**config.mk**
```make
export PLATFORM = ihp-sg13g2
export DESIGN_NAME = multicycle_controller
export DESIGN_NICKNAME = d
export VERILOG_FILES = /design/src/rtl/riscv_ctrl_pkg.sv /design/src/rtl/multicycle_controller_aludec.sv /design/src/rtl/multicycle_controller.sv
export SDC_FILE = /design/constraint.sdc
export NUM_CORES = 1
export LEC_CHECK = 0
export CAP_MARGIN = 20
export CORE_AREA = 17 17 80 83
export DETAILED_ROUTE_END_ITERATION = 6
export DIE_AREA = 0 0 97 100
export DONT_BUFFER_PORTS = 1
export SKIP_LAST_GASP = 1
export SYNTH_ARGS = -nofsm -noshare
export SYNTH_HDL_FRONTEND = slang
export SYNTH_SLANG_ARGS = --single-unit
```
**constraint.sdc**
```tcl
create_clock -name clk -period 1.05 [get_ports clk]
set_input_delay 0.1575 -clock clk [delete_from_list [all_inputs] [get_ports clk]]
set_output_delay 0.1575 -clock clk [all_outputs]
set_load 0.005 [all_outputs]
```
**src/rtl/riscv_ctrl_pkg.sv**
```systemverilog
// rtl/riscv_ctrl_pkg.sv - shared types and encodings for the multicycle RV32I controller
package riscv_ctrl_pkg;

  typedef enum logic [3:0] {
    FETCH,
    DECODE,
    MEMADR,
    MEMREAD,
    MEMWB,
    MEMWRITE,
    EXECR,
    EXECI,
    ALUWB,
    BEQ,
    JAL
  } statetype_t;

  localparam logic [6:0] OP_LW  = 7'b0000011;
  localparam logic [6:0] OP_SW  = 7'b0100011;
  localparam logic [6:0] OP_R   = 7'b0110011;
  localparam logic [6:0] OP_I   = 7'b0010011;
  localparam logic [6:0] OP_BEQ = 7'b1100011;
  localparam logic [6:0] OP_JAL = 7'b1101111;

  localparam logic [2:0] ALU_ADD = 3'b000;
  localparam logic [2:0] ALU_SUB = 3'b001;
  localparam logic [2:0] ALU_AND = 3'b010;
  localparam logic [2:0] ALU_OR  = 3'b011;
  localparam logic [2:0] ALU_SLT = 3'b101;

  localparam logic [1:0] ALUOP_ADD  = 2'b00;
  localparam logic [1:0] ALUOP_SUB  = 2'b01;
  localparam logic [1:0] ALUOP_FUNC = 2'b10;

  localparam logic       ADR_PC     = 1'b0;
  localparam logic       ADR_ALUOUT = 1'b1;

  localparam logic [1:0] RES_ALUOUT    = 2'b00;
  localparam logic [1:0] RES_DATA      = 2'b01;
  localparam logic [1:0] RES_ALURESULT = 2'b10;

  localparam logic [1:0] SRCA_PC    = 2'b00;
  localparam logic [1:0] SRCA_OLDPC = 2'b01;
  localparam logic [1:0] SRCA_REG   = 2'b10;

  localparam logic [1:0] SRCB_REG  = 2'b00;
  localparam logic [1:0] SRCB_IMM  = 2'b01;
  localparam logic [1:0] SRCB_FOUR = 2'b10;

  localparam logic [1:0] IMM_I = 2'b00;
  localparam logic [1:0] IMM_S = 2'b01;
  localparam logic [1:0] IMM_B = 2'b10;
  localparam logic [1:0] IMM_J = 2'b11;

  function automatic logic [1:0] imm_src_of(input logic [6:0] op);
    case (op)
      OP_SW:   return IMM_S;
      OP_BEQ:  return IMM_B;
      OP_JAL:  return IMM_J;
      default: return IMM_I;
    endcase
  endfunction

  function automatic logic is_legal_op(input logic [6:0] op);
    case (op)
      OP_LW, OP_SW, OP_R, OP_I, OP_BEQ, OP_JAL: return 1'b1;
      default:                                  return 1'b0;
    endcase
  endfunction

endpackage

```
**src/rtl/multicycle_controller_aludec.sv**
```systemverilog
// rtl/multicycle_controller_aludec.sv - ALU control decode from ALUOp and instruction fields
module aludec
  import riscv_ctrl_pkg::*;
(
  input  logic [1:0] alu_op_i,
  input  logic [2:0] funct3_i,
  input  logic       op5_i,
  input  logic       funct7b5_i,
  output logic [2:0] alu_control_o
);

  always_comb begin
    alu_control_o = ALU_ADD;
    case (alu_op_i)
      ALUOP_ADD: alu_control_o = ALU_ADD;
      ALUOP_SUB: alu_control_o = ALU_SUB;
      ALUOP_FUNC: begin
        case (funct3_i)
          // Only R-type (op5=1) can subtract; for I-type bit 30 is an immediate bit
          3'b000:  alu_control_o = (op5_i & funct7b5_i) ? ALU_SUB : ALU_ADD;
          3'b010:  alu_control_o = ALU_SLT;
          3'b110:  alu_control_o = ALU_OR;
          3'b111:  alu_control_o = ALU_AND;
          default: alu_control_o = ALU_ADD;
        endcase
      end
      default: alu_control_o = ALU_ADD;
    endcase
  end

endmodule

```
**src/rtl/multicycle_controller.sv**
```systemverilog
// rtl/multicycle_controller.sv - multicycle RV32I control FSM
// Optional RV_PERF_CNT_EN adds CycleCnt/InstRet performance counters.
module multicycle_controller
  import riscv_ctrl_pkg::*;
(
  input  logic        clk,
  input  logic        reset,
  input  logic [6:0]  op,
  input  logic [2:0]  funct3,
  input  logic        funct7b5,
  input  logic        Zero,
  input  logic        MemReady,
  output logic        PCWrite,
  output logic        AdrSrc,
  output logic        MemWrite,
  output logic        IRWrite,
  output logic        RegWrite,
  output logic [1:0]  ResultSrc,
  output logic [1:0]  ALUSrcA,
  output logic [1:0]  ALUSrcB,
  output logic [1:0]  ImmSrc,
  output logic [2:0]  ALUControl,
  output logic        IllegalInstr
`ifdef RV_PERF_CNT_EN
  ,
  output logic [31:0] CycleCnt,
  output logic [31:0] InstRet
`endif
);

  statetype_t state_q, state_d;
  logic [1:0] alu_op;
  logic       ir_write, pc_update, branch, mem_write, reg_write, illegal;

  always_ff @(posedge clk or negedge reset) begin
    if (!reset) state_q <= FETCH;
    else        state_q <= state_d;
  end

  always_comb begin
    state_d = state_q;
    case (state_q)
      FETCH:   if (MemReady) state_d = DECODE;
      DECODE: begin
        case (op)
          OP_LW, OP_SW: state_d = MEMADR;
          OP_R:         state_d = EXECR;
          OP_I:         state_d = EXECI;
          OP_BEQ:       state_d = BEQ;
          OP_JAL:       state_d = JAL;
          default:      state_d = FETCH;
        endcase
      end
      MEMADR: begin
        case (op)
          OP_LW:   state_d = MEMREAD;
          OP_SW:   state_d = MEMWRITE;
          default: state_d = FETCH;
        endcase
      end
      MEMREAD:  if (MemReady) state_d = MEMWB;
      MEMWB:    state_d = FETCH;
      MEMWRITE: if (MemReady) state_d = FETCH;
      EXECR:    state_d = ALUWB;
      EXECI:    state_d = ALUWB;
      ALUWB:    state_d = FETCH;
      BEQ:      state_d = FETCH;
      JAL:      state_d = ALUWB;
      default:  state_d = FETCH;
    endcase
  end

  always_comb begin
    AdrSrc    = ADR_PC;
    ALUSrcA   = SRCA_PC;
    ALUSrcB   = SRCB_REG;
    ResultSrc = RES_ALUOUT;
    alu_op    = ALUOP_ADD;
    ir_write  = 1'b0;
    pc_update = 1'b0;
    branch    = 1'b0;
    mem_write = 1'b0;
    reg_write = 1'b0;
    illegal   = 1'b0;
    case (state_q)
      FETCH: begin
        ALUSrcB   = SRCB_FOUR;
        ResultSrc = RES_ALURESULT;
        ir_write  = MemReady;
        pc_update = MemReady;
      end
      DECODE: begin
        ALUSrcA = SRCA_OLDPC;
        ALUSrcB = SRCB_IMM;
        illegal = ~is_legal_op(op);
      end
      MEMADR: begin
        ALUSrcA = SRCA_REG;
        ALUSrcB = SRCB_IMM;
      end
      MEMREAD:  AdrSrc = ADR_ALUOUT;
      MEMWB: begin
        ResultSrc = RES_DATA;
        reg_write = 1'b1;
      end
      MEMWRITE: begin
        AdrSrc    = ADR_ALUOUT;
        mem_write = 1'b1;
      end
      EXECR: begin
        ALUSrcA = SRCA_REG;
        ALUSrcB = SRCB_REG;
        alu_op  = ALUOP_FUNC;
      end
      EXECI: begin
        ALUSrcA = SRCA_REG;
        ALUSrcB = SRCB_IMM;
        alu_op  = ALUOP_FUNC;
      end
      ALUWB:    reg_write = 1'b1;
      BEQ: begin
        ALUSrcA = SRCA_REG;
        ALUSrcB = SRCB_REG;
        alu_op  = ALUOP_SUB;
        branch  = 1'b1;
      end
      JAL: begin
        ALUSrcA   = SRCA_OLDPC;
        ALUSrcB   = SRCB_FOUR;
        pc_update = 1'b1;
      end
      default: ;
    endcase
  end

  // Gating with reset keeps every write strobe low for the whole time reset is held
  assign PCWrite      = reset & ((branch & Zero) | pc_update);
  assign IRWrite      = reset & ir_write;
  assign MemWrite     = reset & mem_write;
  assign RegWrite     = reset & reg_write;
  assign IllegalInstr = reset & illegal;
  assign ImmSrc       = imm_src_of(op);

  aludec u_aludec (
    .alu_op_i      (alu_op),
    .funct3_i      (funct3),
    .op5_i         (op[5]),
    .funct7b5_i    (funct7b5),
    .alu_control_o (ALUControl)
  );

`ifdef RV_PERF_CNT_EN
  logic [31:0] cycle_cnt_q, inst_ret_q;
  logic        retire;

  assign retire = (state_q == MEMWB) || (state_q == ALUWB) || (state_q == BEQ) ||
                  ((state_q == MEMWRITE) && MemReady);

  always_ff @(posedge clk or negedge reset) begin
    if (!reset) begin
      cycle_cnt_q <= 32'd0;
      inst_ret_q  <= 32'd0;
    end else begin
      cycle_cnt_q <= cycle_cnt_q + 32'd1;
      if (retire) inst_ret_q <= inst_ret_q + 32'd1;
    end
  end

  assign CycleCnt = cycle_cnt_q;
  assign InstRet  = inst_ret_q;
`endif

endmodule

```
==> results of run 1 <==
cells in the final DEF, fill, tap and decap left out, types with 6 or more instances in the layout:
master    n
nor3_1    7
buf_1     9
nor2_1    8
o21ai_1   9
buf_2     6
a22oi_1   7
inv_1     8
nand2b_1  8
metrics by stage:
stage	power, W	area, um^2	setup TNS (ps)	instances	setup WS (ps)
detailed placement	0.00101	1030	0	96	89.2
global route	0.00129	1130	-3.84	103	-3.84
global placement	0.000997	1030	0	96	96.9
floorplan	0.000945	1060	0	93	158
finish	0.00117	1130	0	103	38.9
CTS	0.00111	1070	-4.30	101	-4.30
cell families after synthesis:
group,after synthesis,share of synthesized area (%)
buf+inv,14,13.7
flops,4,18.4
xor+xnor,4,5.46
compound gates,20,18.2
simple gates,51,44.2
area by class of cell:
| class | instances | area, um^2 |
|---|---|---|
| clock buffers | 3 | 27.2 |
| fillers | 283 | 2640 |
| inverters | 9 | 50.8 |
| multi-input cells | 75 | 757 |
| flip-flops and latches | 4 | 203 |
| repair buffers | 12 | 92.5 |
worst max-delay path, cell delays in order, from the launching register on:
cell	delay, ps
dfrbpq_2	210
buf_2	110
nand2b_2	120
or3_1	140
o21ai_1	130
power by group:
group          switching [W]  total [W]  internal [W]
registers          0.0000657   0.000371      0.000305
logic               0.000401   0.000703      0.000301
clock network      0.0000384  0.0000942     0.0000557
total               0.000505    0.00117      0.000662
routing by layer:
metal,up-vias,GRT usage [%]
Metal1,345,-
Metal2,314,11.2
Metal3,19,5.81
Metal4,0,0
Metal5,-,0
timing repair:
| item | CTS | global route |
|---|---|---|
| hold buffers | 0 | 0 |
| resized for setup | 1 | 13 |
| pin swaps | 0 | 2 |
| setup endpoints to repair | 3 | 13 |
| setup buffers | 2 | 2 |
worst min path at each step:
stage	from	end	slack, ps
6_report	reset	state_q[2]	110
5_1_grt	reset	state_q[0]	100
4_1_cts	reset	state_q[2]	120
3_5_place_dp	reset	state_q[1]	260
3_3_place_gp	reset	state_q[1]	260
2_1_floorplan	reset	state_q[0]	250
==> flow_summary_export.csv, run 1 <==
group,metric,value,unit
run_status,status,"complete, no violations",
drt,top_layer,"Metal4",
drt,metal4_length,66,um
critical_path,r2r_cells,4,
clock_tree,clk_latency,140,ps
grt,grt_pass1_wl,4.23,mm
drt,wire_per_inst,26.7,um
drt,drc_errors,0,
logic_synthesis,synth_top_cell_by_area,"dfrbpq_1",
sta,fin_hold_ws,114,ps
sta,fin_crit,1010,ps
clock_tree,clk_root_buffer_cell,"buf_2",
clock_tree,clkSinkCount,4,
grt,antenna_found_initial,0,
power,p_leak,164,nW
sta,tightest_slew,222,ps
grt,grt_pass1_vias,677,
logic_synthesis,synth_cells,93,
logic_synthesis,synth.yosys.warnings,1,
floorplanning,die_area,9700,um^2
drt,drtAntennaViolNets,0,
critical_path,r2r-end,"state_q[1]",
finish,largest_register_ffs,4,
clock_tree,htreeDepth,1,
sta,finalSetupViolCount,0,
place,portBuffers,0,
clock_tree,tritoncts,"done",
logic_synthesis,seq_area_frac_synth,18.4,%
min_path,hold_path_class,"input port to async pin",
logic_synthesis,synth.distinct_cells,26,
critical_path,cp.required,890,ps
critical_path,critPathArrivalTime,850,ps
sta,relSlewSlack,91.2,%
critical_path,path_max_fanout,7,
sta,hold_violations,0,
finish,largestRegisters,"state_q: 4 flops",
floorplanning,num_rows,16,
floorplanning,die_h,100,um
grt,grtUsageTotal,4.06,%
critical_path,worstSetupEndpointType,"output port",
grt,grt_max_degree,9,
floorplanning,taps,0,
clock_tree,cts_inserted_buffers,3,
drt,drt_iter0_markers,28,
sta,min_period_over_period,96.3,%
finish,post-route-util,30.0,%
sta,drv_slew,0,
floorplanning,fp.coreArea,3770,um^2
sta,fmax,989,MHz
drt,wirelength,2.75,mm
critical_path,cp-start-kind,"flip-flop",
finish,fin_nets,120,
critical_path,r2r_slack,130,ps
place,dp_hpwl,2.28,mm
finish,top_register,"state_q",
drt,wl_metal2,1.58,mm
drt,avgViaCountPerCell,6.58,
floorplanning,start_util,28.2,%
finish,syn2layout_area_growth,6.31,%
logic_synthesis,netlist.area_leader.share,18.4,%
finish,drive_above_1_share,18.4,%
floorplanning,die_w,97,um
drt,via_count,678,
clock_tree,cts_buffer_depth,2,
place,gp_congestion,0.488,
critical_path,critPathCapture,"ALUControl[0]",
logic_synthesis,synthFlopType,"dfrbpq_1",
critical_path,crit_start,"state_q[3]",
drt,routed-wl-metal3,1.11,mm
logic_synthesis,synth_area_per_cell,11.4,um^2
run,drv_cap,0,
logic_synthesis,synth_seq_cells,4,
critical_path,worstSetupPathType,"flip-flop to output port",
clock_tree,clkTransAtPathRegs,30,ps
logic_synthesis,synthesis.area,1060,um^2
critical_path,r2r-start,"state_q[3]",
drt,dr.pass1.iters,4,
logic_synthesis,synthTopCellsByCount,"nand2b_1 (10), nor3_1 (10), inv_1 (9), o21ai_1 (9), nor2_1 (8)",
sta,drv_fanout,0,
grt,overflow,0,
floorplanning,io_pins,32,
logic_synthesis,synth_nets,108,
sta,skew,2.76,ps
logic_synthesis,synth_area_leaders,"dfrbpq_1 (18%), nand2b_1 (8.5%), nor3_1 (8.5%)",
power,irDropWorstVdd,13.3,mV
power,power_density,1030,nW/um^2
finish,antenna-diode-count,0,
(Power assumes the default switching activity.)
==> run 2, diff against run 1 <==
--- a/config.mk
+++ b/config.mk
@@ -10,6 +10,7 @@
 export DETAILED_ROUTE_END_ITERATION = 6
 export DIE_AREA = 0 0 97 100
 export DONT_BUFFER_PORTS = 1
+export SETUP_SLACK_MARGIN = 0.4
 export SKIP_LAST_GASP = 1
 export SYNTH_ARGS = -nofsm -noshare
 export SYNTH_HDL_FRONTEND = slang
==> constraint.sdc (replaced) <==
create_clock -name clk -period 0.83 [get_ports clk]
set_input_delay 0.1245 -clock clk [delete_from_list [all_inputs] [get_ports clk]]
set_output_delay 0.1245 -clock clk [all_outputs]
set_load 0.005 [all_outputs]
==> run 2 against run 1 <==
Compared with the run above: via count up 29%; clock power grew 46%; critical path depth increased by 2; total power rose by 100%; routed wire length increased by 30%; utilization rose by 14 points; largest cell class unchanged; final cell count is 36% higher; cell area is 47% higher; register-to-register slack lost 290 ps; hold slack got worse by 35 ps; the run now ends with negative setup slack unresolved; non-clock buffer count increased by 36; clock skew increased by 2.4 ps.
==> flow_summary_export.csv, run 2 (same netlist as run 1, synthesis figures left out) <==
group,metric,value,unit
grt,grt_pass1_wl,5.16,mm
clock_tree,cts_buffer_depth,2,
floorplanning,fp.coreArea,3770,um^2
power,irDropWorstVdd,10.2,mV
critical_path,cp-start-kind,"flip-flop",
run_status,violations,"negative setup slack",
critical_path,worstSetupPathType,"flip-flop to flip-flop",
grt,antenna_found_initial,0,
finish,final_cells,140,
critical_path,r2r-end,"state_q[0]",
critical_path,path_max_fanout,6,
finish,largest_register_ffs,4,
sta,skew,5.21,ps
critical_path,r2r_cells,6,
place,dp.cells,112,
sta,tightest_slew,208,ps
drt,drt_iter0_markers,99,
min_path,hold_path_class,"input port to async pin",
sta,rsz0062_at_grt,"true",
drt,routed-wl-metal3,1.28,mm
floorplanning,start_util,28.2,%
drt,wirelength,3.57,mm
floorplanning,die_h,100,um
critical_path,worstSetupEndpointType,"flip-flop",
finish,drive_above_1_share,40.0,%
drt,via_count,878,
place,portBuffers,0,
critical_path,critPathArrivalTime,1000,ps
drt,metal4_length,233,um
finish,antenna-diode-count,0,
critical_path,cp.required,830,ps
sta,fin_crit,994,ps
finish,syn2layout_area_growth,56.1,%
finish,layout_common_cells,"buf_1 (32), buf_2 (13), o21ai_1 (9)",
critical_path,r2r_slack,-160,ps
critical_path,crit_start,"state_q[0]",
finish,largestRegisters,"state_q: 4 flops",
finish,fin_nets,156,
sta,fmax,1010,MHz
clock_tree,clk_latency,140,ps
run,drv_cap,0,
sta,drv_slew,0,
power,power_density,1410,nW/um^2
finish,top_register,"state_q",
finish,regArea,203,um^2
floorplanning,die_area,9700,um^2
grt,grt_pass1_vias,768,
grt,overflow,0,
finish,n_fill_cell,243,
grt,grtUsageTotal,5.08,%
finish,post-route-util,44.0,%
finish,layout_commonest_cell,"buf_1",
drt,drtAntennaViolNets,0,
floorplanning,taps,0,
floorplanning,die_w,97,um
sta,relSlewSlack,91.7,%
grt,grt_max_degree,9,
finish,multi_input_area,869,um^2
sta,finalSetupViolCount,19,
drt,wire_per_inst,25.5,um
sta,min_period_over_period,120,%
place,gp_congestion,0.494,
floorplanning,num_rows,16,
sta,hold_violations,0,
clock_tree,htreeDepth,1,
power,p_leak,142,nW
clock_tree,clk_root_buffer_cell,"buf_2",
drt,drc_errors,0,
clock_tree,clkSinkCount,4,
clock_tree,cts_inserted_buffers,3,
drt,dr.pass1.iters,4,
critical_path,r2r-start,"state_q[0]",
sta,drv_fanout,0,
run_status,status,"complete, but fails checks",
sta,fin_ws,-164,ps
floorplanning,io_pins,32,
clock_tree,tritoncts,"done",
clock_tree,clkTransAtPathRegs,40,ps
drt,avgViaCountPerCell,6.27,
drt,wl_metal2,2.05,mm
place,dp_hpwl,2.60,mm
clock_tree,cts_hold_buf,0,
-- run 2: layout make-up --
class	count	area share, %
clock buffers	4	2.08
flip-flops and latches	4	12.2
repair buffers	48	28.4
inverters	9	4.92
multi-input cells	75	52.3
-- run 2: routing by layer --
layer	up-vias	global-route usage, %	share of wire, %
Metal1	417	-	-
Metal5	-	0	0
Metal4	0	0.160	6.5
Metal2	416	15.4	57
Metal3	45	6.23	36
-- run 2: per-stage QoR --
stage	hold WS, ps	cell area, um^2	setup slack (ps)	setup TNS [ps]	power [W]
after global routing	73.1	1660	-192	-2640	0.00250
after detailed placement	227	1210	-77.4	-457	0.00154
after floorplan	222	1160	-41.4	-121	0.00134
final	79.7	1660	-164	-1710	0.00234
after CTS	83.6	1520	-135	-1310	0.00205
after global placement	228	1210	-14.9	-35.9	0.00149
-- run 2: critical path: stages, from the launching register on --
cell and delay, ps:
dfrbpq_2 220, buf_1 90, or4_1 180, o21ai_1 50, buf_2 120, a22oi_1 100
a22oi_1 110
-- run 2: worst max path at each step --
stage | end | slack, ps | depth (start not counted)
global placement | state_q[1] | -10 | 4
global route | state_q[0] | -190 | 6
floorplan | state_q[2] | -40 | 5
finish | state_q[0] | -160 | 6
CTS | PCWrite | -140 | 5
detailed placement | PCWrite | -80 | 5
-- run 2: report_power, final --
part           internal (W)  switching (W)  total [W]
combinational      0.000892       0.000848    0.00174
sequential         0.000386      0.0000771   0.000463
clock             0.0000841      0.0000539   0.000138
-- run 2: what timing repair did --
action | 4_1_cts | 5_1_grt
setup endpoints to repair | 21 | 21
resized for setup | 25 | 21
setup buffers | 19 | 5
pin swaps | 15 | 17
==> run 3, diff against run 2 <==
==> constraint.sdc (replaced) <==
create_clock -name clk -period 1 [get_ports clk]
set_input_delay 0.15 -clock clk [delete_from_list [all_inputs] [get_ports clk]]
set_output_delay 0.15 -clock clk [all_outputs]
set_load 0.005 [all_outputs]
==> run 3 against run 2 <==
Compared with the run above: the run now ends clean; cell area down 8.9%; critical path depth down 1; hold slack gained 26 ps.
==> flow_summary_export.csv, run 3 (same netlist as run 1, synthesis figures left out) <==
group,metric,value,unit
floorplanning,die_h,100,um
run,drv_cap,0,
min_path,hold_path_class,"input port to async pin",
drt,wire_per_inst,26.2,um
sta,tightest_slew,189,ps
clock_tree,cts_buffer_depth,2,
finish,antenna-diode-count,0,
floorplanning,die_w,97,um
finish,layout_commonest_cell,"buf_1",
finish,largestRegisters,"state_q: 4 flops",
critical_path,worstSetupPathType,"flip-flop to output port",
sta,drv_slew,0,
grt,grt_pass1_wl,4.69,mm
finish,layout_common_cells,"buf_1 (22), buf_2 (11), o21ai_1 (9)",
sta,fin_tns_setup,0,ps
grt,overflow,0,
place,portBuffers,0,
sta,drv_fanout,0,
drt,drtAntennaViolNets,0,
sta,rsz0062_at_grt,"true",
clock_tree,cts_inserted_buffers,3,
finish,drive_above_1_share,39.7,%
clock_tree,cts_hold_buf,0,
power,p_clk_share,6.5,%
grt,grt_max_degree,9,
run_status,status,"complete, no violations",
power,irDropWorstVdd,11.5,mV
finish,final_cell_area,1510,um^2
floorplanning,io_pins,32,
power,power_density,1150,nW/um^2
critical_path,cp.required,850,ps
grt,grtUsageTotal,4.47,%
finish,top_register,"state_q",
critical_path,worstSetupEndpointType,"output port",
place,place_area,1090,um^2
drt,dr.pass1.iters,4,
sta,fmax,1020,MHz
drt,via_count,792,
drt,drc_errors,0,
floorplanning,taps,0,
critical_path,path_max_fanout,5,
clock_tree,tritoncts,"done",
finish,n_fill_cell,245,
power,p_comb_share,70.9,%
floorplanning,num_rows,16,
clock_tree,clk_root_buffer_cell,"buf_2",
finish,syn2layout_area_growth,42.3,%
power,internal_power,0.000998,W
finish,largest_register_ffs,4,
power,p_leak,151,nW
drt,drt_iter0_markers,59,
critical_path,cp-start-kind,"flip-flop",
critical_path,critPathArrivalTime,830,ps
clock_tree,clkTransAtPathRegs,40,ps
grt,antenna_found_initial,0,
place,dp_hpwl,2.28,mm
drt,wirelength,3.30,mm
clock_tree,clkSinkCount,4,
floorplanning,fp.coreArea,3770,um^2
clock_tree,clk_latency,140,ps
finish,fin_nets,142,
sta,min_period_over_period,97.6,%
drt,avgViaCountPerCell,6.29,
floorplanning,die_area,9700,um^2
clock_tree,htreeDepth,1,
sta,finalSetupViolCount,0,
place,gp_congestion,0.488,
sta,hold_violations,0,
floorplanning,start_util,28.2,%
power,p_sw_share,42.9,%
power,p_sw,0.000749,W
power,seqPwrFrac,22.6,%
sta,relSlewSlack,92.4,%
grt,grt_pass1_vias,721,
sta,skew,10.4,ps
sta,fin_crit,976,ps
## run 3: worst max-delay path, cell delays in order (launching register included)
cell and delay [ps]:
dfrbpq_2 220, buf_8 100, inv_8 30, nand3_1 120, nor3_2 100, nand2b_2 120
## run 3: cell type report
type,instances,area [um^2],area share (%)
repair buffers,34,343,22.7
inverters,9,76.2,5.04
clock buffers,4,34.5,2.28
multi-input cells,75,856,56.6
flip-flops and latches,4,203,13.4
## run 3: power by group through the flow
stage	registers, W	clock network, W	logic [W]
2_1_floorplan	0.000356	0	0.000755
3_3_place_gp	0.000389	0	0.000736
3_5_place_dp	0.000390	0	0.000743
4_1_cts	0.000399	0.000113	0.00107
5_1_grt	0.000402	0.000127	0.00136
6_report	0.000394	0.000113	0.00124
## run 3: path summary, 6_finish.rpt
path	startpoint	to	slack, ps	cells past startpoint
worst max-delay path	state_q[0]	PCWrite	20	5
min in group clk	op[0]	state_q[1]	150	2
worst min-delay path	reset	state_q[0]	110	0
worst min register to register	state_q[1]	state_q[3]	380	2
worst max register to register	state_q[0]	state_q[1]	40	5
max in group asynchronous	reset	state_q[3]	860	0
## run 3: layer usage
layer	share of wire, %	up-vias	wire, um	GRT usage, %
Metal5	0	-	0	0
Metal2	55	375	1810	12.2
Metal4	5.9	0	194	0
Metal1	-	389	-	-
Metal3	39	28	1300	6.53
## run 3: stage by stage
step	hold WS (ps)	instances	setup WS, ps	power [W]	util (%)
after floorplan	247	93	129	0.00111	-
after global placement	254	96	81.1	0.00112	28.9
after detailed placement	253	96	80.5	0.00113	28.9
after CTS	109	122	45.7	0.00158	37.9
after global routing	98.4	126	-39.5	0.00188	40.1
final	106	126	24.3	0.00175	40.1
## run 3: timing repair
item,in CTS,in global routing
setup buffers,22,4
pin swaps,20,12
setup endpoints to repair,21,21
gates resized for setup,30,8
